<file path="src/rtl/lsu_store_buffer.sv">
// lsu_store_buffer
//   Store buffer and data-RAM port arbiter between LSU execute and a
//   single-port data RAM. Stores are queued in a circular FIFO and drained
//   on load-free cycles. Loads have priority on the RAM port and return
//   data one cycle after the request.
//
//   Optional feature macro: SB_FWD_EN
//     defined   : buffered store data is forwarded to younger loads.
//     undefined : no forwarding path. A load that hits a buffered word
//                 stalls until that word has drained to the RAM.
module lsu_store_buffer #(
    parameter int DEPTH = 4
) (
    input  logic        clk,
    input  logic        rst,
    input  logic        wr_en,
    input  logic [31:0] wr_addr,
    input  logic [31:0] wr_data,
    input  logic        rd_en,
    input  logic [31:0] rd_addr,
    output logic [31:0] rd_data,
    output logic        sb_stall,
    output logic        sb_empty,
    output logic [31:0] ram_addr,
    output logic [31:0] ram_wdata,
    output logic        ram_we,
    output logic        ram_re,
    input  logic [31:0] ram_rdata
);

    localparam int PW = $clog2(DEPTH);
    localparam int CW = PW + 1;
    localparam logic [CW-1:0] FULL_COUNT = CW'(DEPTH);

    // FIFO state
    logic [PW-1:0] head;
    logic [PW-1:0] tail;
    logic [CW-1:0] count;
    logic [31:0]   addr_mem [DEPTH];
    logic [31:0]   data_mem [DEPTH];

    // Load return pipeline
    logic          hit_q;
    logic          ld_q;
    logic [31:0]   fwd_q;

    // Combinational control
    logic          full;
    logic          empty;
    logic          hit;
    logic [31:0]   hit_data;
    logic [PW-1:0] idx;
    logic          fwd_stall;
    logic          load_req;
    logic          drain;
    logic          push;

    assign full  = (count == FULL_COUNT);
    assign empty = (count == '0);

    // Search valid entries oldest to youngest so the youngest word match wins
    always_comb begin
        // NOTE: every always_comb output gets a default first so no path
        // leaves it unassigned, which would otherwise infer a latch.
        hit      = 1'b0;
        hit_data = '0;
        idx      = head;
        for (int k = 0; k < DEPTH; k++) begin
            idx = head + PW'(k);
            if ((CW'(k) < count) && (addr_mem[idx][31:2] == rd_addr[31:2])) begin
                hit      = 1'b1;
                hit_data = data_mem[idx];
            end
        end
    end

`ifdef SB_FWD_EN
    // Hits are served from the buffer, so a load never waits on a drain.
    assign fwd_stall = 1'b0;
    assign load_req  = rd_en;
`else
    // Without forwarding a hitting load is held back and the drain runs,
    // so the matching stores reach the RAM before the load reads it.
    assign fwd_stall = rd_en && hit;
    assign load_req  = rd_en && !hit;
`endif

    // Loads own the RAM port; otherwise the head store drains
    assign drain = !load_req && !empty;

    // A stalled request is held by the LSU and re-presented, so a store
    // that arrives alongside a stalled load must not be taken twice.
    assign push  = wr_en && !full && !fwd_stall;

    // RAM port mux: load address, head entry, or idle zeros
    always_comb begin
        ram_addr  = '0;
        ram_wdata = '0;
        if (load_req) begin
            ram_addr = rd_addr;
        end else if (drain) begin
            ram_addr  = addr_mem[head];
            ram_wdata = data_mem[head];
        end
    end

    // The read strobe is masked while reset is held; the write strobe is
    // already low then because the count is cleared.
    assign ram_re   = rst && load_req;
    assign ram_we   = drain;

    assign sb_stall = (wr_en && full) || fwd_stall;
    assign sb_empty = empty;

    // Entry storage: written at the tail on every accepted store
    always_ff @(posedge clk) begin
        // NOTE: the entry arrays have no reset; the count alone decides
        // which entries are valid, so stale contents are never observed.
        if (push) begin
            addr_mem[tail] <= wr_addr;
            data_mem[tail] <= wr_data;
        end
    end

    // Head, tail and count bookkeeping
    always_ff @(posedge clk or negedge rst) begin
        // NOTE: sequential state uses non-blocking assignments so every
        // flop samples pre-edge values regardless of block ordering.
        if (!rst) begin
            head  <= '0;
            tail  <= '0;
            count <= '0;
        end else begin
            if (push) begin
                tail <= tail + 1'b1;
            end
            if (drain) begin
                head <= head + 1'b1;
            end
            count <= count + CW'(push) - CW'(drain);
        end
    end

    // Register the lookup result for the writeback-stage return
    always_ff @(posedge clk or negedge rst) begin
        if (!rst) begin
            hit_q <= 1'b0;
            ld_q  <= 1'b0;
            fwd_q <= '0;
        end else begin
            ld_q  <= load_req;
`ifdef SB_FWD_EN
            hit_q <= rd_en && hit;
`else
            hit_q <= 1'b0;
`endif
            fwd_q <= (rd_en && hit) ? hit_data : '0;
        end
    end

    assign rd_data = ld_q ? (hit_q ? fwd_q : ram_rdata) : '0;

endmodule

</file>
<file path="config.mk">
export PLATFORM = asap7
export DESIGN_NAME = lsu_store_buffer
export DESIGN_NICKNAME = d
export VERILOG_FILES = /design/src/rtl/lsu_store_buffer.sv
export SDC_FILE = /design/constraint.sdc
export NUM_CORES = 1
export LEC_CHECK = 0
export BUFFER_PORTS_ARGS = -buffer_cell BUFx2_ASAP7_75t_R
export CAP_MARGIN = 20
export CORE_MARGIN = 1.2
export CORE_UTILIZATION = 55
export CORNER = BC
export DETAILED_ROUTE_END_ITERATION = 10
export GPL_TIMING_DRIVEN = 0
export PLACE_DENSITY = 0.82
export SLEW_MARGIN = 20
export SYNTH_ARGS = -nofsm -noshare
export SYNTH_HDL_FRONTEND = slang
export SYNTH_SLANG_ARGS = --single-unit
export TNS_END_PERCENT = 50
</file>
<file path="constraint.sdc">
# times in ps, capacitances in fF
create_clock -name clk -period 360 [get_ports clk]
set_clock_uncertainty 10 [all_clocks]
set_input_delay 36 -clock clk [delete_from_list [all_inputs] [get_ports clk]]
set_output_delay 36 -clock clk [all_outputs]
set_load 1 [all_outputs]
</file>
==> impl_metrics.ini, run 1 <==
[layout]
final_nets = 3075
num_antenna_cells = 0
final_util_pct = 65.33
layout_commonest_cell = BUFx2
drive_gt1_share_pct = 42.01
n_fill_cell = 2644
area_growth_pct = 17.04
layout_common_cells = BUFx2 (472), NAND2x1 (297), AO21x1 (271), DFFHQNx1 (256), OAI22x1 (211)
stdcell_count = 3124

[power_and_ir_drop]
power_density_nw_per_um2 = 32850
p_leak_nw = 229.9
vdd_drop_max_uv = 9966

[setup_path]
crit_required_ps = 314
path_common_cell = BUFx6f
worstSetupStartpointType = flip-flop
path_class = flip-flop to output port
end_kind = output port
slowest_delay_ps = 47
path_max_fanout = 10
arrival_ps = 471
slowest_stage = DFFASRHQNx1
crit_chain = BUFx6f, INVx6, BUFx6f, BUFx12f, AO21x1, AO32x1, OR5x1, OR4x1, OR5x1, OA33x2, AND3x1, BUFx6f, BUFx3, AO21x1, BUFx2

[cts]
cts_buffer_depth = 3
numCtsBuffers = 15
clock-sinks = 264
cts_root_buf = BUFx8
h-tree-depth = 1
cts_tree = done
clkLatencyLatePin_ps = 67
clk_pin_slew_ps = 23

[floorplan]
core_area_um2 = 542.9
die_w_um = 25.87
initial_core_util_pct = 55.81
die_area_um2 = 669.4
ios = 232
die_y_um = 25.87
row_count = 86

[status]
violations = setup timing
status = complete, but fails checks

[sta]
maxSlewViolCount = 0
final-hold-violation-count = 0
setup_viol = 331
setup_ws_ps = -157.0
finalSetupTns_ps = -34499
min_period_ps = 517.0
worst-slew-pin-transition_ps = 74.53
rsz0062_at_grt = yes
max_freq_ghz = 1.934
slew-limit-headroom_pct = 76.71
finalCritPeriodShare_pct = 143.6

[drt]
viasPerCell = 9.143
wirelength_um = 10840
via_count = 28564
firstDrtPassIters = 4
routedWlPerCell_um = 3.471
drt_iter0_drc = 848
postRouteAntennaNets = 0
drcViolationCount = 0

[global_route]
grt_max_degree = 27
grt_pass1_vias = 24685
grt_usage_pct = 18.33
grt_pass1_wl_um = 15030
grt_remaining_overflow = 0

[placement]
placed_cells = 2885
port_buffers = 218
dp_hpwl_um = 8461
gp_congestion = 0.8726

[synthesis]
ys_warn_count = 1
netlist_instances = 2488
yosysTopAreaCell = DFFHQNx1
yosysTopAreaCellShare_pct = 24.63
ys_types = 44
async_flop_share_pct = 3.030
syn_area_per_cell_um2 = 0.1218
ys_ff_latch = 264
synthFlopType = DFFHQNx1
netlist_area_um2 = 303.0
yosysSeqAreaShare_pct = 25.64
synth_area_leaders = DFFHQNx1 (25%), OAI22x1 (10%), NAND2x1 (8.7%), AO21x1 (8.1%), AND2x2 (5.9%)

[worst_hold_path]
hold_path_class = primary input to flip-flop

[run]
maxCapViolations = 0
-- path summary, 6_finish.rpt --
kind	from	to	slack (ps)	depth (start not counted)
worst max-delay path	head[1]$_DFFE_PN0P_	ram_addr[16]	-157	15
worst min-delay path	wr_addr[5]	addr_mem[0][5]$_DFFE_PP_	3	5
worst max register to register	head[1]$_DFFE_PN0P_	data_mem[0][5]$_DFFE_PP_	-107	17
worst min register to register	data_mem[2][26]$_DFFE_PP_	data_mem[2][26]$_DFFE_PP_	25	1
max in group asynchronous	rst	head[1]$_DFFE_PN0P_	318	5
min in group asynchronous	rst	count[1]$_DFF_PN0_	7	5
-- cell usage after synthesis, types with 15 or more instances --
master and number:
OAI22x1 211, NOR2x1 74, BUFx2 138, INVx1 139, AND3x1 93, XNOR2x2 61
AO32x1 16, AND2x2 204, BUFx6f 34, AOI211x1 15, AOI21x1 44, OR2x2 61
NOR3x1 25, AO22x1 39, OAI21x1 66, AO21x1 282, OR4x1 59, OR3x1 34
BUFx3 39, NAND2x1 302, OA211x2 138, OR5x1 44, DFFHQNx1 256, OA21x2 43
-- critical path: cells and delay by family (launching register included) --
family,cells,cell delay [ps]
DFF,1,47
AOI/OAI and AO/OA,4,103
buffers and inverters,7,122
and+or+nand+nor,4,112
-- stage by stage --
step	setup WS, ps	instance area [um^2]	hold slack (ps)	power [mW]
global placement	-106.7	327.7	24.63	10.15
finish	-157.0	354.7	2.920	11.65
detailed placement	-106.1	327.7	24.91	10.23
global route	-157.6	354.7	2.286	11.78
floorplan	-20.63	306.8	9.097	8.875
CTS	-148.5	348.3	2.775	11.19
-- registers in the layout (all words and copies together) (netlist names) --
| signal | cells |
|---|---|
| ld_q | 1 |
| count | 3 |
| head | 2 |
| data_mem | 128 |
| tail | 2 |
| addr_mem | 128 |
-- repair_timing --
action                                 CTS  global route
hold buffers                           163             0
pin swaps                                5            12
gates resized for setup                 39            72
gates cloned                             1            11
setup buffers                            8            30
endpoints found under the hold margin  265             0
setup endpoints to repair              331           331
-- area by class of cell --
type | count | area, um^2 | share of cell area, %
Tap cell | 172 | 5.016 | 1.414
Timing Repair Buffer | 430 | 32.75 | 9.233
Clock inverter | 5 | 0.9623 | 0.2713
Clock buffer | 21 | 5.788 | 1.632
Multi-Input combinational cell | 1854 | 197.8 | 55.78
Timing Repair inverter | 1 | 0.08748 | 0.02466
Inverter | 141 | 6.269 | 1.768
Sequential cell | 264 | 77.68 | 21.90
Buffer | 228 | 27.94 | 7.876
Tie cell | 8 | 0.3499 | 0.09866
-- metal layers --
metal / vias to the layer above / GRT usage (%) / wire length (um)
M1: 9781 / - / -
M2: 14650 / 38.60 / 3218
M3: 3260 / 34.34 / 4712
M4: 781 / 8.500 / 1923
M5: 82 / 8.274 / 847
M6: 10 / 0.7854 / 121
M7: - / 0.3247 / 21
-- cells by family after synthesis --
logic type                count (synthesis)  share of synthesized area (%)
xor gates and xnor gates                 68                          3.599
DFF                                     264                          25.64
buffers and inverters                   369                          9.296
and+or+nand+nor                         904                          27.51
AOI/OAI and AO/OA                       882                          33.95
other                                     1                        0.01443
-- power by group --
part           internal [mW]  switching, mW  total (mW)  leakage (nW)
logic                   3.79           4.27        8.06           183
registers               2.14          0.572        2.71          40.8
clock network          0.464          0.412       0.875          6.17
Note: power is estimated with default switching activity, not from simulation.
==> inputs of run 2 (changes only) <==
Settings changed: REMOVE_ABC_BUFFERS set to 1.
==> impl_metrics.ini, run 2 (synthesis results as in run 1) <==
[placement]
port_buffers = 231
pre_cts_ws_ps = -368.5
gp_congestion = 0.6661
dp_hpwl_um = 6118

[drt]
postRouteAntennaNets = 0
wirelength_um = 10250
routedWlPerCell_um = 3.265
drt_iter0_drc = 703
drcViolationCount = 0
viasPerCell = 8.961
via_count = 28137
firstDrtPassIters = 8

[floorplan]
die_y_um = 25.87
ios = 232
row_count = 86
die_area_um2 = 669.4
initial_core_util_pct = 55.81
die_w_um = 25.87
core_area_um2 = 542.9

[power_and_ir_drop]
power_density_nw_per_um2 = 31840
vdd_drop_max_uv = 9575
p_leak_nw = 250.4

[layout]
n_fill_cell = 2373
final_nets = 3091
num_antenna_cells = 0
largest_registers = addr_mem: 128 flops, data_mem: 128 flops, count: 3 flops
area_growth_pct = 22.25
final_util_pct = 68.23
layout_common_cells = BUFx2 (386), NAND2x1 (300), AO21x1 (265), DFFHQNx1 (256), OAI22x1 (211)
drive_gt1_share_pct = 42.79
layout_commonest_cell = BUFx2

[sta]
fin_hold_ws_ps = -0.3100
setup_viol = 332
worst-slew-pin-transition_ps = 187.0
finalCritPeriodShare_pct = 159.0
slew-limit-headroom_pct = 41.56
min_period_ps = 572.5
max_freq_ghz = 1.747
rsz0062_at_grt = yes
setup_ws_ps = -212.5
finalSetupTns_ps = -54503
maxSlewViolCount = 0
final-hold-violation-count = 1

[setup_path]
end_kind = output port
cp.buffers_inverters = 9
path_common_cell = BUFx12f
path_max_fanout = 32
slowest_delay_ps = 51
reg2reg_depth = 24
cp_top_family = buffers and inverters
crit_chain = BUFx12, BUFx12f, BUFx12f, BUFx12f, CKINVDCx16, BUFx12f, NOR2x1, AO22x1, OR5x1, OR5x1, OR5x1, OA33x2, BUFx3, NAND2x2, BUFx6f, OA211x2, AO21x1, BUFx3
slowest_stage = DFFASRHQNx1
worstSetupStartpointType = flip-flop
path_class = flip-flop to output port
crit_required_ps = 314
crit_cells = 18
arrival_ps = 526

[cts]
h-tree-depth = 1
clk_pin_slew_ps = 17
cts_root_buf = BUFx8
clkLatencyLatePin_ps = 73
cts_buffer_depth = 3
cts_tree = done
numCtsBuffers = 16
clock-sinks = 264

[worst_hold_path]
hold_path_depth = 5
hold_path_class = primary input to flip-flop

[global_route]
grt_remaining_overflow = 0
grt_usage_pct = 16.23
grt_pass1_wl_um = 13850
grt_pass1_vias = 24215
grt_max_degree = 66

[status]
violations = hold timing, setup timing
status = complete, but fails checks

[run]
maxCapViolations = 0
==> run 2: cell types whose count changed in the layout (fill, tap and decap cells not counted), sizes merged <==
cell   before  now
AND3       93   97
NAND2     305  310
BUF       679  686
==> run 2: power by group <==
part / internal [mW] / switching (mW) / leakage (nW)
clock network: 0.481 / 0.434 / 6.37
registers: 2.14 / 0.550 / 40.8
logic: 4.08 / 4.11 / 203
total: 6.70 / 5.09 / 250
==> run 2: area by class of cell <==
cell class	count	area [um^2]	area share [%]
multi-input cells	1863	200.7	54.17
flip-flops and latches	264	77.68	20.97
repair buffers	663	73.08	19.73
inverters	141	6.751	1.822
clock buffers	23	6.036	1.629
well taps	172	5.016	1.354
clock inverters	4	0.6707	0.1810
tie cells	8	0.3499	0.09446
repair inverters	2	0.2041	0.05510
==> run 2: per-stage QoR <==
step                      hold WS, ps  total power [mW]  cells  area [um^2]
final                         -0.3100             11.80   3140        370.4
after floorplan                 9.097             7.650   2267        281.4
after detailed placement        24.97             9.848   2730        319.0
after global routing          -0.7348             11.99   3140        370.4
after CTS                      0.1998             11.27   3024        352.8
after global placement          24.72             8.028   2670        303.2
==> run 2: tightest hold or removal path, stage by stage <==
cell     delay [ps]
BUFx2            11
BUFx2            12
BUFx2            16
NAND2x1          11
OAI22x1           7
==> run 2: worst paths after layout <==
check | startpoint | endpoint | slack [ps]
max | head[0]$_DFFE_PN0P_ | ram_addr[16] | -212
min | wr_addr[5] | addr_mem[0][5]$_DFFE_PP_ | -0.3
max reg2reg | head[1]$_DFFE_PN0P_ | data_mem[0][20]$_DFFE_PP_ | -181
min reg2reg | data_mem[2][2]$_DFFE_PP_ | data_mem[2][2]$_DFFE_PP_ | 24
max in group asynchronous | rst | tail[0]$_DFFE_PN0P_ | 321
min in group asynchronous | rst | tail[1]$_DFFE_PN0P_ | 3
==> run 2: routing by layer <==
layer | GRT usage (%) | part of all wire, % | wire length (um)
M7 | 0.1499 | 0.088 | 9
M6 | 0.01848 | 0.059 | 6
M5 | 4.131 | 5.2 | 528
M4 | 5.829 | 19 | 1957
M3 | 33.81 | 48 | 4947
M2 | 34.96 | 27 | 2801
==> run 2: what timing repair did <==
item	CTS	global route
pin swaps	38	95
endpoints found under the setup margin	332	332
hold buffers	183	6
setup buffers	60	79
hold endpoints to repair	266	9
resized for setup	105	140
gates cloned	24	34
